[src/rtl/arc4_prga.sv]
// ============================================================================
// Module      : arc4_prga
// Description : ARC4 keystream generator and decryptor. Walks a permuted S
//               array, swaps entries in place and writes the plaintext.
// Revision    : 1.0 - initial release
// ============================================================================
`default_nettype none

module arc4_prga (
    input  logic       clk,
    input  logic       rst,
    input  logic       en,
    output logic       rdy,
    output logic [7:0] s_addr,
    input  logic [7:0] s_rddata,
    output logic [7:0] s_wrdata,
    output logic       s_wren,
    output logic [7:0] ct_addr,
    input  logic [7:0] ct_rddata,
    output logic [7:0] pt_addr,
    output logic [7:0] pt_wrdata,
    output logic       pt_wren
);

    localparam logic [3:0] c_IDLE  = 4'd0;
    localparam logic [3:0] c_LEN_A = 4'd1;
    localparam logic [3:0] c_LEN_D = 4'd2;
    localparam logic [3:0] c_SI_A  = 4'd3;
    localparam logic [3:0] c_SI_D  = 4'd4;
    localparam logic [3:0] c_SJ_A  = 4'd5;
    localparam logic [3:0] c_SJ_D  = 4'd6;
    localparam logic [3:0] c_WR_I  = 4'd7;
    localparam logic [3:0] c_WR_J  = 4'd8;
    localparam logic [3:0] c_PAD_A = 4'd9;
    localparam logic [3:0] c_PAD_D = 4'd10;
    localparam logic [3:0] c_WR_PT = 4'd11;
    localparam logic [3:0] c_DONE  = 4'd12;

    logic [3:0] r_state;
    logic [7:0] r_i;
    logic [7:0] r_j;
    logic [7:0] r_k;
    logic [7:0] r_len;
    logic [7:0] r_si;
    logic [7:0] r_sj;
    logic [7:0] r_pad;
    logic [7:0] r_ct_byte;
    logic [7:0] r_s_addr;
    logic [7:0] r_s_wrdata;
    logic       r_s_wren;
    logic [7:0] r_ct_addr;
    logic [7:0] r_pt_addr;
    logic       r_pt_wren;
    logic [7:0] w_pt_wrdata;

    // The length byte is echoed to pt[0] in the very cycle it arrives from the
    // ciphertext memory, so it passes straight through instead of being
    // registered a cycle later.
    assign w_pt_wrdata = (r_state == c_LEN_D) ? ct_rddata : (r_pad ^ r_ct_byte);

    assign rdy       = (r_state == c_IDLE);
    assign s_addr    = r_s_addr;
    assign s_wrdata  = r_s_wrdata;
    assign s_wren    = r_s_wren;
    assign ct_addr   = r_ct_addr;
    assign pt_addr   = r_pt_addr;
    assign pt_wrdata = w_pt_wrdata;
    assign pt_wren   = r_pt_wren;

    // Memory outputs are loaded on the edge that enters the state using them.
    always_ff @(posedge clk or posedge rst) begin
        if (rst) begin
            r_state    <= c_IDLE;
            r_i        <= 8'd0;
            r_j        <= 8'd0;
            r_k        <= 8'd0;
            r_len      <= 8'd0;
            r_si       <= 8'd0;
            r_sj       <= 8'd0;
            r_pad      <= 8'd0;
            r_ct_byte  <= 8'd0;
            r_s_addr   <= 8'd0;
            r_s_wrdata <= 8'd0;
            r_s_wren   <= 1'b0;
            r_ct_addr  <= 8'd0;
            r_pt_addr  <= 8'd0;
            r_pt_wren  <= 1'b0;
        end else begin
            case (r_state)
                c_IDLE: begin
                    if (en) begin
                        r_i       <= 8'd0;
                        r_j       <= 8'd0;
                        r_k       <= 8'd0;
                        r_ct_addr <= 8'd0;
                        r_state   <= c_LEN_A;
                    end
                end
                c_LEN_A: begin
                    r_pt_addr <= 8'd0;
                    r_pt_wren <= 1'b1;
                    r_state   <= c_LEN_D;
                end
                c_LEN_D: begin
                    r_len     <= ct_rddata;
                    r_pt_wren <= 1'b0;
                    r_i       <= 8'd1;
                    r_k       <= 8'd1;
                    if (ct_rddata == 8'd0) begin
                        r_state <= c_DONE;
                    end else begin
                        r_s_addr <= 8'd1;
                        r_state  <= c_SI_A;
                    end
                end
                c_SI_A: r_state <= c_SI_D;
                c_SI_D: begin
                    r_si     <= s_rddata;
                    r_j      <= r_j + s_rddata;
                    r_s_addr <= r_j + s_rddata;
                    r_state  <= c_SJ_A;
                end
                c_SJ_A: r_state <= c_SJ_D;
                c_SJ_D: begin
                    r_sj       <= s_rddata;
                    r_s_addr   <= r_i;
                    r_s_wrdata <= s_rddata;
                    r_s_wren   <= 1'b1;
                    r_state    <= c_WR_I;
                end
                c_WR_I: begin
                    r_s_addr   <= r_j;
                    r_s_wrdata <= r_si;
                    r_s_wren   <= 1'b1;
                    r_ct_addr  <= r_k;
                    r_state    <= c_WR_J;
                end
                c_WR_J: begin
                    r_s_wren <= 1'b0;
                    r_s_addr <= r_si + r_sj;
                    r_state  <= c_PAD_A;
                end
                c_PAD_A: r_state <= c_PAD_D;
                c_PAD_D: begin
                    r_pad     <= s_rddata;
                    r_ct_byte <= ct_rddata;
                    r_pt_addr <= r_k;
                    r_pt_wren <= 1'b1;
                    r_state   <= c_WR_PT;
                end
                c_WR_PT: begin
                    r_pt_wren <= 1'b0;
                    if (r_k == r_len) begin
                        r_state <= c_DONE;
                    end else begin
                        r_k      <= r_k + 8'd1;
                        r_i      <= r_i + 8'd1;
                        r_s_addr <= r_i + 8'd1;
                        r_state  <= c_SI_A;
                    end
                end
                c_DONE:  r_state <= c_IDLE;
                default: r_state <= c_IDLE;
            endcase
        end
    end

endmodule

`default_nettype wire

[config.mk]
export PLATFORM = asap7
export DESIGN_NAME = arc4_prga
export DESIGN_NICKNAME = d
export VERILOG_FILES = /design/src/rtl/arc4_prga.sv
export SDC_FILE = /design/constraint.sdc
export NUM_CORES = 1
export LEC_CHECK = 0
export BUFFER_PORTS_ARGS = -buffer_cell BUFx4_ASAP7_75t_R
export CAP_MARGIN = 20
export CORE_AREA = 1 1 13.4 13.6
export CORNER = BC
export CTS_CLUSTER_DIAMETER = 15
export DETAILED_ROUTE_END_ITERATION = 7
export DIE_AREA = 0 0 14.4 14.6
export PLACE_DENSITY = 0.81
export RECOVER_POWER = 50
export SLEW_MARGIN = 20
export SYNTH_ARGS = -nofsm -noshare
export SYNTH_HDL_FRONTEND = slang
export SYNTH_SLANG_ARGS = --single-unit
[constraint.sdc]
# times in ps, capacitances in fF
create_clock -name clk -period 260 [get_ports clk]
set_input_delay 13 -clock clk [delete_from_list [all_inputs] [get_ports clk]]
set_output_delay 13 -clock clk [all_outputs]
set_load 0.5 [all_outputs]
[asap7_excerpts/config.mk]
# Excerpt of asap7/config.mk
# A value set with ?= is a default, which the design's own settings replace.
export DONT_USE_CELLS          = *x1p*_ASAP7* *xp*_ASAP7*
export DONT_USE_CELLS          += SDF* ICG*
export IO_PLACER_H             ?= M4
export IO_PLACER_V             ?= M5
export PLACE_DENSITY ?= 0.60
export MIN_ROUTING_LAYER       ?= M2
export MIN_CLK_ROUTING_LAYER   ?= M4
export MAX_ROUTING_LAYER       ?= M7
[asap7_excerpts/tech.lef]
# Excerpt of asap7/lef/asap7_tech_1x_201209.lef
LAYER M1
  TYPE ROUTING ;
  DIRECTION VERTICAL ;
  PITCH 0.036 ;
  WIDTH 0.018 ;
END M1
LAYER M2
  TYPE ROUTING ;
  DIRECTION HORIZONTAL ;
  WIDTH 0.018 ;
  PITCH 0.045 0.036 ;
END M2
LAYER M3
  TYPE ROUTING ;
  DIRECTION VERTICAL ;
  PITCH 0.036 ;
  WIDTH 0.018 ;
END M3
LAYER M4
  TYPE ROUTING ;
  DIRECTION HORIZONTAL ;
  PITCH 0.048 ;
  WIDTH 0.024 ;
END M4
LAYER M5
  TYPE ROUTING ;
  DIRECTION VERTICAL ;
  PITCH 0.048 ;
  WIDTH 0.024 ;
END M5
LAYER M6
  TYPE ROUTING ;
  DIRECTION HORIZONTAL ;
  PITCH 0.064 ;
  WIDTH 0.032 ;
END M6
LAYER M7
  TYPE ROUTING ;
  DIRECTION VERTICAL ;
  PITCH 0.064 ;
  WIDTH 0.032 ;
  TYPE ROUTING ;
  DIRECTION VERTICAL ;
END M7
# Excerpt of asap7/lef/asap7sc7p5t_28_R_1x_220121a.lef
SITE asap7sc7p5t
  CLASS CORE ;
  SIZE 0.054 BY 0.270 ;
END asap7sc7p5t
[asap7_excerpts/setRC.tcl]
# Excerpt of asap7/setRC.tcl
# kohm/um and fF/um, for estimates until the routed wires are extracted.
set_layer_rc -layer M2 -resistance 4.62311E-02 -capacitance 1.84542E-01
set_layer_rc -layer M3 -resistance 3.63251E-02 -capacitance 1.53955E-01
set_layer_rc -layer M4 -resistance 2.03083E-02 -capacitance 1.89434E-01
set_layer_rc -layer M5 -resistance 1.93005E-02 -capacitance 1.71593E-01
set_layer_rc -layer M6 -resistance 1.18619E-02 -capacitance 1.76146E-01
set_layer_rc -layer M7 -resistance 1.25311E-02 -capacitance 1.47030E-01
set_wire_rc -signal -resistance 3.23151E-02 -capacitance 1.73323E-01
set_wire_rc -clock -resistance 5.13971E-02 -capacitance 1.44549E-01
[asap7_excerpts/cells.lib]
/* Excerpt of the cell library that the flow read, with its values unchanged. Cells: for some kinds
   of gate, the type with the most instances after synthesis of the first run. It also covers part
   of the worst setup path after layout of the first run. Delay tables are given for some arcs of
   that path. Of an arc's conditions, only those that set its delay on the path are kept. The other
   tables are samples, cut to their first index points. All files have the units and conditions of
   the first. Other cells, attributes and tables are omitted. */
/* asap7/lib/NLDM/asap7sc7p5t_INVBUF_RVT_FF_nldm_220122.lib.gz */
library (asap7sc7p5t_INVBUF_RVT_FF_nldm_211120) {
  delay_model : table_lookup;
  capacitive_load_unit (1,ff);
  leakage_power_unit : "1pW";
  time_unit : "1ps";
  voltage_unit : "1V";
  input_threshold_pct_fall : 50;
  input_threshold_pct_rise : 50;
  nom_temperature : 0;
  nom_voltage : 0.77;
  output_threshold_pct_fall : 50;
  output_threshold_pct_rise : 50;
  slew_lower_threshold_pct_fall : 10;
  slew_lower_threshold_pct_rise : 10;
  slew_upper_threshold_pct_fall : 90;
  slew_upper_threshold_pct_rise : 90;
  operating_conditions (PVT_0P77V_0C) {
    process : 1;
    temperature : 0;
    voltage : 0.77;
  }
  lu_table_template (delay_template_7x7_x1) {
    variable_1 : input_net_transition;
    variable_2 : total_output_net_capacitance;
  }
  cell (BUFx2_ASAP7_75t_R) {
    area : 0.0729;
    leakage_power () {
      value : 86.9786;
    }
    pin (Y) {
      direction : output;
      function : "A";
    }
    pin (A) {
      direction : input;
      capacitance : 0.577042;
      rise_capacitance : 0.577042;
      fall_capacitance : 0.576706;
    }
  }
  cell (BUFx4_ASAP7_75t_R) {
    area : 0.10206;
    pin (Y) {
      direction : output;
      function : "A";
      timing () {
        related_pin : "A";
        timing_sense : positive_unate;
        timing_type : combinational;
        cell_rise (delay_template_7x7_x1) {
          index_1 ("5, 10, 20, 40, 80, 160, 320");
          index_2 ("2.88, 5.76, 11.52, 23.04, 46.08, 92.16, 184.32");
          values ( \
            "17.9418, 20.6091, 25.1072, 33.219, 48.7811, 79.6383, 141.174", \
            "19.4929, 22.2241, 26.7628, 34.855, 50.4022, 81.2992, 142.764", \
            "22.6094, 25.2545, 29.7397, 37.8495, 53.421, 84.278, 145.832", \
            "27.7883, 30.476, 35.002, 43.107, 58.6292, 89.4103, 150.934", \
            "34.7753, 37.6131, 42.2646, 50.5174, 65.9695, 96.7845, 158.318", \
            "43.6238, 46.7362, 51.6279, 59.911, 75.4447, 106.239, 167.872", \
            "54.4614, 57.9455, 63.2893, 71.9323, 87.4687, 118.128, 179.494" \
          );
        }
      }
    }
    pin (A) {
      direction : input;
      capacitance : 0.581966;
      rise_capacitance : 0.581966;
      fall_capacitance : 0.581489;
    }
  }
  cell (INVx1_ASAP7_75t_R) {
    area : 0.04374;
    leakage_power () {
      value : 32.6162;
    }
    pin (Y) {
      direction : output;
      function : "!A";
    }
    pin (A) {
      direction : input;
      capacitance : 0.683716;
      rise_capacitance : 0.683678;
      fall_capacitance : 0.683716;
    }
  }
}
/* asap7/lib/NLDM/asap7sc7p5t_OA_RVT_FF_nldm_211120.lib.gz */
library (asap7sc7p5t_OA_RVT_FF_nldm_211120) {
  lu_table_template (delay_template_7x7_x1) {
    variable_1 : input_net_transition;
    variable_2 : total_output_net_capacitance;
  }
  cell (OA21x2_ASAP7_75t_R) {
    area : 0.10206;
    leakage_power () {
      value : 118.393;
    }
    pin (Y) {
      direction : output;
      function : "(A1 * B) + (A2 * B)";
      timing () {
        related_pin : "B";
        timing_sense : positive_unate;
        timing_type : combinational;
        when : "(A1 * !A2)";
        cell_rise (delay_template_7x7_x1) {
          index_1 ("5, 10, 20, 40, 80, 160, 320");
          index_2 ("1.44, 2.88, 5.76, 11.52, 23.04, 46.08, 92.16");
          values ( \
            "16.2206, 18.7715, 23.1502, 31.1067, 46.4611, 76.8978, 137.659", \
            "17.1387, 19.688, 24.067, 32.0298, 47.3849, 77.8255, 138.587", \
            "18.9316, 21.4773, 25.8598, 33.8223, 49.1643, 79.6105, 140.368", \
            "21.713, 24.3251, 28.7729, 36.8195, 52.1936, 82.6403, 143.418", \
            "25.7161, 28.3808, 32.8934, 40.9589, 56.4464, 86.9932, 147.727", \
            "31.0501, 33.8855, 38.5195, 46.6284, 62.1785, 92.6434, 153.608", \
            "37.5161, 40.666, 45.6937, 54.1401, 69.7116, 100.244, 161.192" \
          );
        }
      }
    }
    pin (A1) {
      direction : input;
      capacitance : 0.618357;
      rise_capacitance : 0.61012;
      fall_capacitance : 0.618357;
    }
    pin (A2) {
      direction : input;
      capacitance : 0.64849;
      rise_capacitance : 0.64849;
      fall_capacitance : 0.648421;
    }
    pin (B) {
      direction : input;
      capacitance : 0.636321;
      rise_capacitance : 0.636321;
      fall_capacitance : 0.629252;
    }
  }
}
/* asap7/lib/NLDM/asap7sc7p5t_SIMPLE_RVT_FF_nldm_211120.lib.gz */
library (asap7sc7p5t_SIMPLE_RVT_FF_nldm_250407) {
  lu_table_template (delay_template_7x7) {
    variable_1 : input_net_transition;
    variable_2 : total_output_net_capacitance;
  }
  cell (NAND2x1_ASAP7_75t_R) {
    area : 0.08748;
    cell_leakage_power : 73.0228;
    leakage_power () {
      value : 73.0228;
    }
    pin (Y) {
      direction : output;
      function : "(!A) + (!B)";
    }
    pin (A) {
      direction : input;
      capacitance : 1.07898;
      rise_capacitance : 1.07898;
      fall_capacitance : 1.04531;
    }
    pin (B) {
      direction : input;
      capacitance : 1.08055;
      rise_capacitance : 1.07894;
      fall_capacitance : 1.08055;
    }
  }
  cell (OR3x1_ASAP7_75t_R) {
    area : 0.08748;
    pin (Y) {
      direction : output;
      function : "(A) + (B) + (C)";
      timing () {
        related_pin : "B";
        timing_sense : positive_unate;
        timing_type : combinational;
        cell_rise (delay_template_7x7) {
          index_1 ("5, 10, 20, 40, 80, 160, 320");
          index_2 ("0.72, 1.44, 2.88, 5.76, 11.52, 23.04, 46.08");
          values ( \
            "10.465, 12.5457, 16.4576, 24.0728, 39.1847, 69.3395, 129.615", \
            "11.9354, 14.0183, 17.9308, 25.5572, 40.6779, 70.8408, 131.114", \
            "14.0867, 16.209, 20.1569, 27.7995, 42.9295, 73.0971, 133.374", \
            "16.8454, 18.9615, 22.9153, 30.5989, 45.7668, 75.9396, 136.217", \
            "20.1797, 22.368, 26.316, 33.9728, 49.1718, 79.4249, 139.688", \
            "23.7771, 26.1307, 30.156, 37.7724, 52.9694, 83.2089, 143.625", \
            "26.5073, 29.2337, 33.5727, 41.271, 56.4909, 86.7424, 147.119" \
          );
        }
      }
    }
    pin (A) {
      direction : input;
      capacitance : 0.653695;
      rise_capacitance : 0.653695;
      fall_capacitance : 0.652467;
    }
    pin (B) {
      direction : input;
      capacitance : 0.613187;
      rise_capacitance : 0.60146;
      fall_capacitance : 0.613187;
    }
    pin (C) {
      direction : input;
      capacitance : 0.646268;
      rise_capacitance : 0.633163;
      fall_capacitance : 0.646268;
    }
  }
}
/* asap7/lib/NLDM/asap7sc7p5t_SEQ_RVT_FF_nldm_220123.lib */
library (asap7sc7p5t_SEQ_RVT_FF_nldm_220123) {
  power_lut_template (passive_power_template_7x1) {
    variable_1 : input_transition_time;
  }
  cell (DFFASRHQNx1_ASAP7_75t_R) {
    area : 0.37908;
    leakage_power () {
      value : 190.671;
    }
    pin (QN) {
      direction : output;
      function : "IQN";
    }
    pin (CLK) {
      direction : input;
      capacitance : 0.503152;
      rise_capacitance : 0.503152;
      fall_capacitance : 0.502958;
      internal_power () {
        when : "(!D * !RESETN * !SETN * !QN)";
        rise_power (passive_power_template_7x1) {
          index_1 ("5, 10, 20");
          values ( \
            "0.3345, 0.32966, 0.324972" \
          );
        }
      }
    }
    pin (D) {
      direction : input;
      capacitance : 0.623429;
      rise_capacitance : 0.623429;
      fall_capacitance : 0.620511;
    }
    pin (RESETN) {
      direction : input;
      capacitance : 0.802909;
      rise_capacitance : 0.802909;
      fall_capacitance : 0.800303;
    }
    pin (SETN) {
      direction : input;
      capacitance : 1.16446;
      rise_capacitance : 1.16211;
      fall_capacitance : 1.16446;
    }
    ff (IQN,IQNN) {
      clear : "!SETN";
      clocked_on : "CLK";
      next_state : "!D";
      preset : "!RESETN";
    }
  }
}
Use of the excerpt's cells after synthesis of the first run --
Cells by type:
- DFFASRHQNx1 | count 102, area of all instances 38.666 um^2
- INVx1 | count 69, area of all instances 3.018 um^2
- OA21x2 | count 66, area of all instances 6.736 um^2
- NAND2x1 | count 61, area of all instances 5.336 um^2
- BUFx2 | count 31, area of all instances 2.260 um^2
- OR3x1 | count 23, area of all instances 2.012 um^2
- other types (37) | count 260, area of all instances 31.857 um^2
- total | count 612, area of all instances 89.886 um^2

Worst setup path after layout of the first run, arc by arc --
Loads are pin plus wire capacitance. Wire resistance can move a delay away from a plain table lookup.
Launch: path kind reg2out, launch clock arrival 50.9 ps
Arc by arc:
- DFFASRHQNx1 | arc CLK -> QN, edges rise -> fall, wire delay to the input 0.0 ps, input transition 23.8 ps, fanout 8, load capacitance 8.64 fF, cell delay 68.4 ps
- NAND2x2 | arc A -> Y, edges fall -> rise, wire delay to the input 1.8 ps, input transition 57.8 ps, fanout 7, load capacitance 6.85 fF, cell delay 30.4 ps
- BUFx3 | arc A -> Y, edges rise -> rise, wire delay to the input 0.8 ps, input transition 36.4 ps, fanout 9, load capacitance 7.20 fF, cell delay 24.2 ps
- OR3x1 | arc B -> Y, edges rise -> rise, wire delay to the input 1.5 ps, input transition 19.4 ps, fanout 2, load capacitance 2.56 fF, cell delay 19.0 ps
- OA21x2 | arc B -> Y, edges rise -> rise, wire delay to the input 0.2 ps, input transition 18.4 ps, fanout 1, load capacitance 0.60 fF, cell delay 17.2 ps
- BUFx4 | arc A -> Y, edges rise -> rise, wire delay to the input 0.0 ps, input transition 7.0 ps, fanout 1, load capacitance 0.90 fF, cell delay 16.7 ps
At the end point: arrival 231.1 ps, data required time 247.0 ps, path slack 15.9 ps

==> impl_metrics.tcl, run 1 <==
set metrics [dict create \
    die_h_um 14.60 \
    clockBufferDepth 2 \
    power_density_nw_per_um2 34140 \
    syn2layout_area_growth_pct 19.45 \
    yosysSeqAreaShare_pct 43.02 \
    place_hpwl_um 1326 \
    cp_max_fo 9 \
    hold_viol_final 0 \
    p_leak_nw 56.98 \
    yosysTopAreaCell "DFFASRHQNx1" \
    wl_um 1873 \
    yosysMostFrequentCell "DFFASRHQNx1" \
    p_int_mw 2.263 \
    r2r_cells 10 \
    rows 46 \
    synth_top_area_share_pct 43.02 \
    syn_area_per_cell_um2 0.1469 \
    critPathBufInv 2 \
    io_buffers 61 \
    core_area_um2 153.6 \
    gp_congestion 0.5613 \
    vias_per_cell 7.029 \
    setup_viol 0 \
    switchingPower_mw 1.402 \
    firstDrtPassIters 4 \
    hp-class "input port to flip-flop" \
    wl_per_cell_um 2.063 \
    drive_gt1_share_pct 41.18 \
    min_to "r_j[0]" \
    clkLatencyLatePin_ps 52 \
    finalClockSkew_ps 4.767 \
    synth_commonest_cells "102 x DFFASRHQNx1, 69 x INVx1, 66 x OA21x2" \
    rr_endpoint "s_addr[3]" \
    critical_path_class "flip-flop to primary output" \
    synthSimpleGateAreaFrac_pct 17.57 \
    hold_depth 4 \
    layout.nets 833 \
    critical-path-top-delay-family "flip-flops" \
    ys_ff_latch 102 \
    wirelength_m2_um 629 \
    htreeDepth 3 \
    cts-root-buf "BUFx4" \
    slew_viol_final 101 \
    async_reset_ff_share_pct 100.0 \
    wl_m3_um 1003 \
    violations "capacitance limit, slew limit" \
    arrival_ps 231 \
    drt_iter0_drc 198 \
    worst_slew_pin_slew_ps 358.3 \
    cts.sinks 102 \
    maxSlewHeadroom_pct -11.98 \
    grt_pass1_wl_um 2971 \
    pin_count 62 \
    yosysWarnings 1 \
    clkPwrFrac_pct 9.3 \
    synthFlopType "DFFASRHQNx1" \
    synthAdderAreaFrac_pct 1.995 \
    vias 6382 \
    synth-compound-area-share_pct 22.08 \
    finalCritPeriodShare_pct 93.89 \
    fmax_mhz 4097 \
    grt_max_degree 101 \
    cts_buffers 9 \
    r2r_setup_slack_ps 18 \
    r2r_start "r_j[0]" \
    syn_inst 612 \
    drtAntennaViolNets 0 \
    post-route-min-period_ps 244.1 \
    rsz0062_at_grt "false" \
    p_comb_share_pct 59.8 \
    dp_slack_ps 14.27 \
    grt_overflow 0 \
    setup_tns_ps 0 \
    clk_pin_slew_ps 24 \
    track_usage_pct 11.05 \
    synth.distinct_cells 43 \
    cp-end-kind "primary output" \
    grt_pass1_vias 5774 \
    crit_required_ps 247 \
    synth_comb_area_leader "compound AO/OA/AOI/OAI gates" \
    crit_path_cell_trace "NAND2x2 > BUFx3 > OR3x1 > OA21x2 > BUFx4" \
    synth.top_cells.by_area "DFFASRHQNx1 43%, OA21x2 7.5%, NAND2x1 5.9%" \
    drc 0 \
    wl_m4_um 187 \
    crit_path_start_kind "flip-flop" \
    worstHoldStart "s_rddata[0]" \
    outcome "complete, but fails checks" \
    switching_share_pct 38.25 \
    setup_ws_ps 15.89 \
    cts_tree "done" \
    initial_core_util_pct 58.52 \
    ir_drop_v 0.007507 \
    syn_area_um2 89.89 \
    worst_path_largest_cell_delay_ps 68 \
    cp_slowest_cell "DFFASRHQNx1" \
    dieArea_um2 210.2 \
    die_w_um 14.40 \
    diodes 0 \
    cap_violations 1 \
    share_seq_of_total_power_pct 31.0 \
    synth_xor_area_share_pct 8.029 \
]
sequential cells by signal (all words and copies together) (netlist names):
signal and cells:
ct_addr 8, r_state 4, r_len 8, r_j 8, r_k 8, r_sj 8
r_i 8, pt_wren 1, r_pad 8, s_wren 1, r_ct_byte 8, r_si 8
pt_addr 8, s_wrdata 8, s_addr 8
cell families after synthesis:
| kind of cell | count (synthesis) |
|---|---|
| adders and majority gates | 12 |
| xor gates and xnor gates | 45 |
| AOI/OAI and AO/OA | 169 |
| DFF | 102 |
| and+or+nand+nor | 171 |
| buffers and inverters | 112 |
| other | 1 |
power by group through the flow:
stage / Combinational [mW] / Clock (mW) / Sequential, mW
after CTS: 2.17 / 0.340 / 1.14
after floorplan: 1.84 / 0 / 1.09
after global placement: 2.11 / 0 / 1.15
final: 2.19 / 0.339 / 1.13
after global routing: 2.27 / 0.356 / 1.15
after detailed placement: 2.14 / 0 / 1.16
per-layer routing:
| metal | vias up | GRT usage [%] | part of all wire [%] |
|---|---|---|---|
| M2 | 3550 | 23.99 | 34 |
| M4 | 56 | 2.729 | 10 |
| M7 | - | 0 | 0 |
| M6 | 0 | 0 | 0 |
| M3 | 416 | 24.09 | 54 |
| M1 | 2360 | - | - |
| M5 | 0 | 2.846 | 2.8 |
final cells by class:
cell class | count | area [um^2]
clock buffers | 10 | 1.094
clock inverters | 6 | 1.035
flip-flops and latches | 102 | 38.67
fillers | 767 | 46.22
well taps | 92 | 2.683
multi-input cells | 397 | 44.70
tie cells | 102 | 4.461
repair buffers | 128 | 11.59
inverters | 71 | 3.135
worst max-delay path by stage:
stage	startpoint	to	slack (ps)	depth (start not counted)
final	r_state[0]	pt_wrdata[7]	16	5
after global routing	r_j[0]	s_addr[3]	7	10
after CTS	r_state[3]	pt_wrdata[5]	9	5
after detailed placement	r_j[0]	s_addr[3]	14	10
after global placement	r_j[0]	s_addr[3]	17	10
after floorplan	r_j[0]	s_addr[3]	22	10
cell usage in the layout, fill, tap and decap left out, types with 3 or more instances in the layout:
cell         netlist  layout
OR3x1             23      23
OA22x2             5       5
AOI22x1            5       5
AO32x1             3       3
OA211x2           16      16
AND2x2            23      23
OR4x1              7       7
BUFx2             31      38
NAND2x1           61      60
TIEHIx1            1     102
OA222x2            5       5
OR5x1              3       3
FAx1               3       3
AND3x1            19      19
XNOR2x2           29      29
OAI21x1            8       8
XOR2x2            16      16
INVx1             69      69
AND4x1             6       6
OR2x2             12      12
AOI21x1           10      10
NOR2x1             9       9
MAJx2              9       9
BUFx4              0      70
DFFASRHQNx1      102     102
AO21x1            21      21
OAI22x1           21      21
OA21x2            66      66
BUFx3              5      28
AOI211x1           4       4
tightest hold or removal path: cells and delay by family:
family          cells  cell delay (ps)
compound gates      1               13
buf+inv             2               30
simple gates        1               12
per-stage QoR:
step	utilization, %	power, mW	instance area (um^2)	hold WS (ps)	std cells
final	69.91	3.665	107.4	3.254	908
after global routing	69.91	3.776	107.4	0.4475	908
after CTS	69.70	3.643	107.0	1.594	904
after detailed placement	66.50	3.295	102.1	17.79	850
after global placement	66.50	3.260	102.1	17.53	850
after floorplan	-	2.923	94.30	17.88	713
what timing repair did:
item,in CTS,in global routing
endpoints found under the hold margin,45,0
setup endpoints to repair,5,6
hold buffers,37,0
setup buffers,1,4
resized for setup,0,1
cloned,0,0
Power figures use the tool's default switching activity.
==> run 2: changes to the inputs <==
--- a/config.mk
+++ b/config.mk
@@ -7,11 +7,11 @@
 export LEC_CHECK = 0
 export BUFFER_PORTS_ARGS = -buffer_cell BUFx4_ASAP7_75t_R
 export CAP_MARGIN = 20
-export CORE_AREA = 1 1 13.4 13.6
+export CORE_AREA = 0.8 0.8 13.2 13.4
 export CORNER = BC
 export CTS_CLUSTER_DIAMETER = 15
 export DETAILED_ROUTE_END_ITERATION = 7
-export DIE_AREA = 0 0 14.4 14.6
+export DIE_AREA = 0 0 14 14.2
 export PLACE_DENSITY = 0.81
 export RECOVER_POWER = 50
 export SLEW_MARGIN = 20
==> run 2 against run 1 <==
The run still ends with capacitance limit, slew limit unresolved. Power down 0.66%. Routed wire length down 1.3%. Register-to-register slack worse by 12 ps. Cell count down 0.44%. Non-clock buffer count down 4. Critical endpoint is now pt_wrdata[6]. Largest power group unchanged.
==> impl_metrics.tcl, run 2 (same netlist as run 1, synthesis figures left out) <==
set metrics [dict create \
    die_h_um 14.20 \
    setup_tns_ps 0 \
    firstDrtPassIters 4 \
    core_area_um2 153.6 \
    ir_drop_v 0.007459 \
    gp_congestion 0.5765 \
    initial_core_util_pct 58.52 \
    fin_cells 904 \
    setup_viol 0 \
    drc 0 \
    maxSlewHeadroom_pct -13.95 \
    critical_path_class "flip-flop to primary output" \
    cp_max_fo 17 \
    pin_count 62 \
    vias_per_cell 7.206 \
    grt_max_degree 103 \
    finalCritPeriodShare_pct 98.40 \
    dpl.cell_count 852 \
    worst_slew_pin_slew_ps 364.6 \
    cts-root-buf "BUFx4" \
    wl_um 1849 \
    placed_cell_area_um2 102.3 \
    outcome "complete, but fails checks" \
    die_w_um 14 \
    p_leak_nw 56.61 \
    post-route-min-period_ps 255.9 \
    diodes 0 \
    cts_buffers 9 \
    cts_tree "done" \
    hp-class "input port to flip-flop" \
    grt_pass1_wl_um 2932 \
    hold_viol_final 0 \
    rsz0062_at_grt "false" \
    drtAntennaViolNets 0 \
    power.total_mw 3.641 \
    final_cell_area_um2 107.1 \
    utilization_pct 69.76 \
    layout.nets 829 \
    track_usage_pct 11.68 \
    drt_iter0_drc 115 \
    cap_violations 1 \
    power_density_nw_per_um2 33990 \
    grt_pass1_vias 5816 \
    vias 6514 \
    place_hpwl_um 1311 \
    wl_per_cell_um 2.045 \
    cts.sinks 102 \
    io_buffers 61 \
    violations "capacitance limit, slew limit" \
    rows 46 \
    clkLatencyLatePin_ps 52 \
    cp-end-kind "primary output" \
    slew_viol_final 103 \
    dieArea_um2 198.8 \
    grt_overflow 0 \
    syn2layout_area_growth_pct 19.19 \
    fmax_mhz 3909 \
    most-common-layout-cells "102 x DFFASRHQNx1, 102 x TIEHIx1, 70 x BUFx4" \
    crit_path_start_kind "flip-flop" \
    clk_pin_slew_ps 24 \
    drive_gt1_share_pct 40.76 \
    clockBufferDepth 2 \
    finalClockSkew_ps 4.734 \
    htreeDepth 3 \
    crit_required_ps 247 \
    arrival_ps 243 \
]
-- run 2: worst paths after layout --
check | start | endpoint | slack, ps | depth (start not counted)
max in group asynchronous | rst | r_pad[3] | 102 | 5
min in group asynchronous | rst | pt_addr[4] | 69 | 5
hold reg to reg | s_addr[4] | s_addr[4] | 39 | 1
setup reg to reg | r_j[0] | s_addr[3] | 6 | 10
setup / recovery | r_state[3] | pt_wrdata[6] | 4 | 6
hold / removal | s_rddata[0] | r_j[0] | 3 | 4
-- run 2: worst max-delay path: stages (launching register included) --
cell and delay [ps]:
DFFASRHQNx1 52, BUFx4f 24, AND2x4 21, AND3x2 25, BUFx3 25, OA21x2 22, BUFx4 17
-- run 2: repair_timing --
item	4_1_cts	5_1_grt
hold buffers	34	1
hold endpoints to repair	61	2
gates resized for setup	0	1
endpoints found under the setup margin	8	8
setup buffers	1	0
cloned	0	0
-- run 2: area by class of cell --
class | count | area, um^2
fillers | 763 | 46.45
multi-input cells | 397 | 44.64
flip-flops and latches | 102 | 38.67
repair buffers | 124 | 11.30
tie cells | 102 | 4.461
inverters | 71 | 3.135
well taps | 92 | 2.683
clock inverters | 6 | 1.254
clock buffers | 10 | 0.9914
-- run 2: report_power, final --
part           leakage, nW  internal [mW]  total, mW  switching (mW)
Combinational         43.8           1.25       2.17           0.919
Clock                 1.24          0.109      0.331           0.222
Sequential            11.6          0.881       1.14           0.257
-- run 2: through the flow --
step	setup slack [ps]	hold slack, ps
floorplan	22.02	17.88
global placement	16.98	35.84
detailed placement	12.26	36.01
CTS	4.645	1.394
global route	0.03680	0.7251
finish	4.148	3.339
-- run 2: layer usage --
layer	vias to the layer above	wire length, um	global-route usage [%]	share of wire, %
M1	2353	-	-	-
M2	3622	627	26.61	34
M3	474	951	24.61	51
M4	65	206	2.437	11
M5	0	63	3.464	3.4
M6	0	0	0	0
M7	-	0	0	0
==> run 3: changes to the inputs <==
--- a/config.mk
+++ b/config.mk
@@ -7,13 +7,13 @@
 export LEC_CHECK = 0
 export BUFFER_PORTS_ARGS = -buffer_cell BUFx4_ASAP7_75t_R
 export CAP_MARGIN = 20
-export CORE_AREA = 0.8 0.8 13.2 13.4
+export CORE_AREA = 1 1 12.9 13.1
 export CORNER = BC
 export CTS_CLUSTER_DIAMETER = 15
 export DETAILED_ROUTE_END_ITERATION = 7
-export DIE_AREA = 0 0 14 14.2
-export PLACE_DENSITY = 0.81
-export RECOVER_POWER = 50
+export DIE_AREA = 0 0 13.9 14.1
+export PLACE_DENSITY = 0.87
+export RECOVER_POWER = 100
 export SLEW_MARGIN = 20
 export SYNTH_ARGS = -nofsm -noshare
 export SYNTH_HDL_FRONTEND = slang
==> constraint.sdc (replaced) <==
# times in ps, capacitances in fF
create_clock -name clk -period 300 [get_ports clk]
set_input_delay 15 -clock clk [delete_from_list [all_inputs] [get_ports clk]]
set_output_delay 15 -clock clk [all_outputs]
set_load 0.5 [all_outputs]
==> run 3 against run 2 <==
The flow now finishes without violations. Hold slack worse by 1.4 ps. Routed wire length fell by 1.7%. Largest cell class unchanged. Combinational power shrank 17%. Critical endpoint is now r_pad[3].
==> impl_metrics.tcl, run 3 (same netlist as run 1, synthesis figures left out) <==
set metrics [dict create \
    outcome "finished, final reports clean" \
    switching_share_pct 38.34 \
    finalClockSkew_ps 4.047 \
    cp_max_fo 32 \
    clockBufferDepth 2 \
    crit_path_start_kind "flip-flop" \
    diodes 0 \
    drc 0 \
    p_leak_nw 54.79 \
    grt_max_degree 66 \
    arrival_ps 323 \
    drive_gt1_share_pct 39.50 \
    worst_slew_pin_slew_ps 257.8 \
    cts_resized 0 \
    cp-end-kind "flip-flop" \
    grt_pass1_vias 5861 \
    cts_post_setup_buffers_inserted 0 \
    utilization_pct 74.89 \
    fin_cells 888 \
    fmax_mhz 3508 \
    drt_iter0_drc 159 \
    post-route-min-period_ps 285.1 \
    setup_tns_ps 0 \
    cts_tree "done" \
    place_hpwl_um 1334 \
    die_w_um 13.90 \
    crit_path_frequent_cell "NAND2x1" \
    io_buffers 61 \
    placed_cell_area_um2 101.1 \
    hold_viol_final 0 \
    grt_pass1_wl_um 2893 \
    cts.sinks 102 \
    drtAntennaViolNets 0 \
    maxSlewHeadroom_pct 19.44 \
    hold_ws_ps 1.986 \
    dpl.cell_count 836 \
    p_comb_share_pct 58.0 \
    final_cell_area_um2 105.2 \
    track_usage_pct 11.53 \
    htreeDepth 3 \
    firstDrtPassIters 4 \
    cts-root-buf "BUFx4" \
    fill_cells 665 \
    most-common-layout-cells "102 x DFFASRHQNx1, 102 x TIEHIx1, 70 x INVx1, 70 x BUFx4, 66 x OA21x2" \
    wl_per_cell_um 2.046 \
    ir_drop_v 0.006616 \
    hp-class "input port to flip-flop" \
    p_int_mw 1.922 \
    initial_core_util_pct 63.98 \
    pin_count 62 \
    slew_viol_final 0 \
    core_area_um2 140.5 \
    cp_slowest_cell "DFFASRHQNx1" \
    crit_path_cell_trace "INVx2 > NAND2x1 > OR3x1 > BUFx2 > NAND2x1 > OA21x2" \
    vias_per_cell 7.231 \
    cap_violations 0 \
    power_density_nw_per_um2 29620 \
    rows 44 \
    setup_viol 0 \
    clkLatencyLatePin_ps 51 \
    switchingPower_mw 1.195 \
    clkPwrFrac_pct 9.4 \
    clk_pin_slew_ps 23 \
    wl_um 1817 \
    worst_path_largest_cell_delay_ps 76 \
    vias 6421 \
    layout.nets 817 \
    critical_path_class "flip-flop to flip-flop" \
    syn2layout_area_growth_pct 17.05 \
    die_h_um 14.10 \
    grt_overflow 0 \
    finalCritPeriodShare_pct 95.03 \
    dieArea_um2 196.0 \
    crit_required_ps 338 \
    rsz0062_at_grt "false" \
    cts_buffers 9 \
    share_seq_of_total_power_pct 32.5 \
    gp_congestion 0.6028 \
]
[run 3: cell types whose count changed in the layout (fill, tap and decap cells not counted), sizes merged]
| cell | before | now |
|---|---|---|
| BUF | 134 | 123 |
| CKINVDC | 3 | 1 |
| INV | 74 | 75 |
[run 3: metal layers]
layer	vias to the layer above	track usage, %	wire, um
M6	0	0	0
M5	2	3.493	63
M3	487	24.66	953
M2	3537	25.75	598
M7	-	0	0
M4	67	2.287	201
M1	2328	-	-
[run 3: path summary, 6_finish.rpt]
path	from	endpoint	slack, ps	cells after the start
min in group asynchronous	rst	pt_addr[4]	23	5
max	r_state[1]	r_pad[3]	15	6
max in group asynchronous	rst	r_sj[6]	189	5
min reg2reg	s_addr[4]	s_addr[4]	39	1
max reg2reg	r_state[1]	r_pad[3]	15	6
min	s_rddata[4]	r_si[4]	2	3
[run 3: cell type report]
cell class,count,area (um^2),area share (%)
clock buffer,11,1.225,1.164
multi-input combinational,397,44.45,42.25
timing repair buffer,112,10.03,9.534
tie,102,4.461,4.241
tap,88,2.566,2.439
inverter,71,3.120,2.966
clock inverter,5,0.6853,0.6513
sequential,102,38.67,36.75
[run 3: power groups by stage]
stage	clock (mW)	combinational, mW	sequential, mW
global route	0.307	1.88	1.03
floorplan	0	1.59	0.942
CTS	0.293	1.81	1.01
finish	0.294	1.81	1.01
detailed placement	0	1.80	1.03
global placement	0	1.77	1.02
[run 3: repair_timing]
item / 4_1_cts / 5_1_grt
endpoints found under the setup margin: 0 / 0
hold endpoints to repair: 107 / 11
hold buffers: 35 / 1
[run 3: critical path: cells and delay by family, from the launching register on]
family          cells  cell delay, ps
flops               1              76
simple gates        3              89
compound gates      1              18
buf+inv             2              69
[run 3: metrics by stage]
step / worst slack [ps] / power (mW)
after floorplan: 62.02 / 2.533
final: 14.92 / 3.117
after global routing: 14.41 / 3.212
after global placement: 56.60 / 2.794
after CTS: 31.98 / 3.119
after detailed placement: 54.40 / 2.823
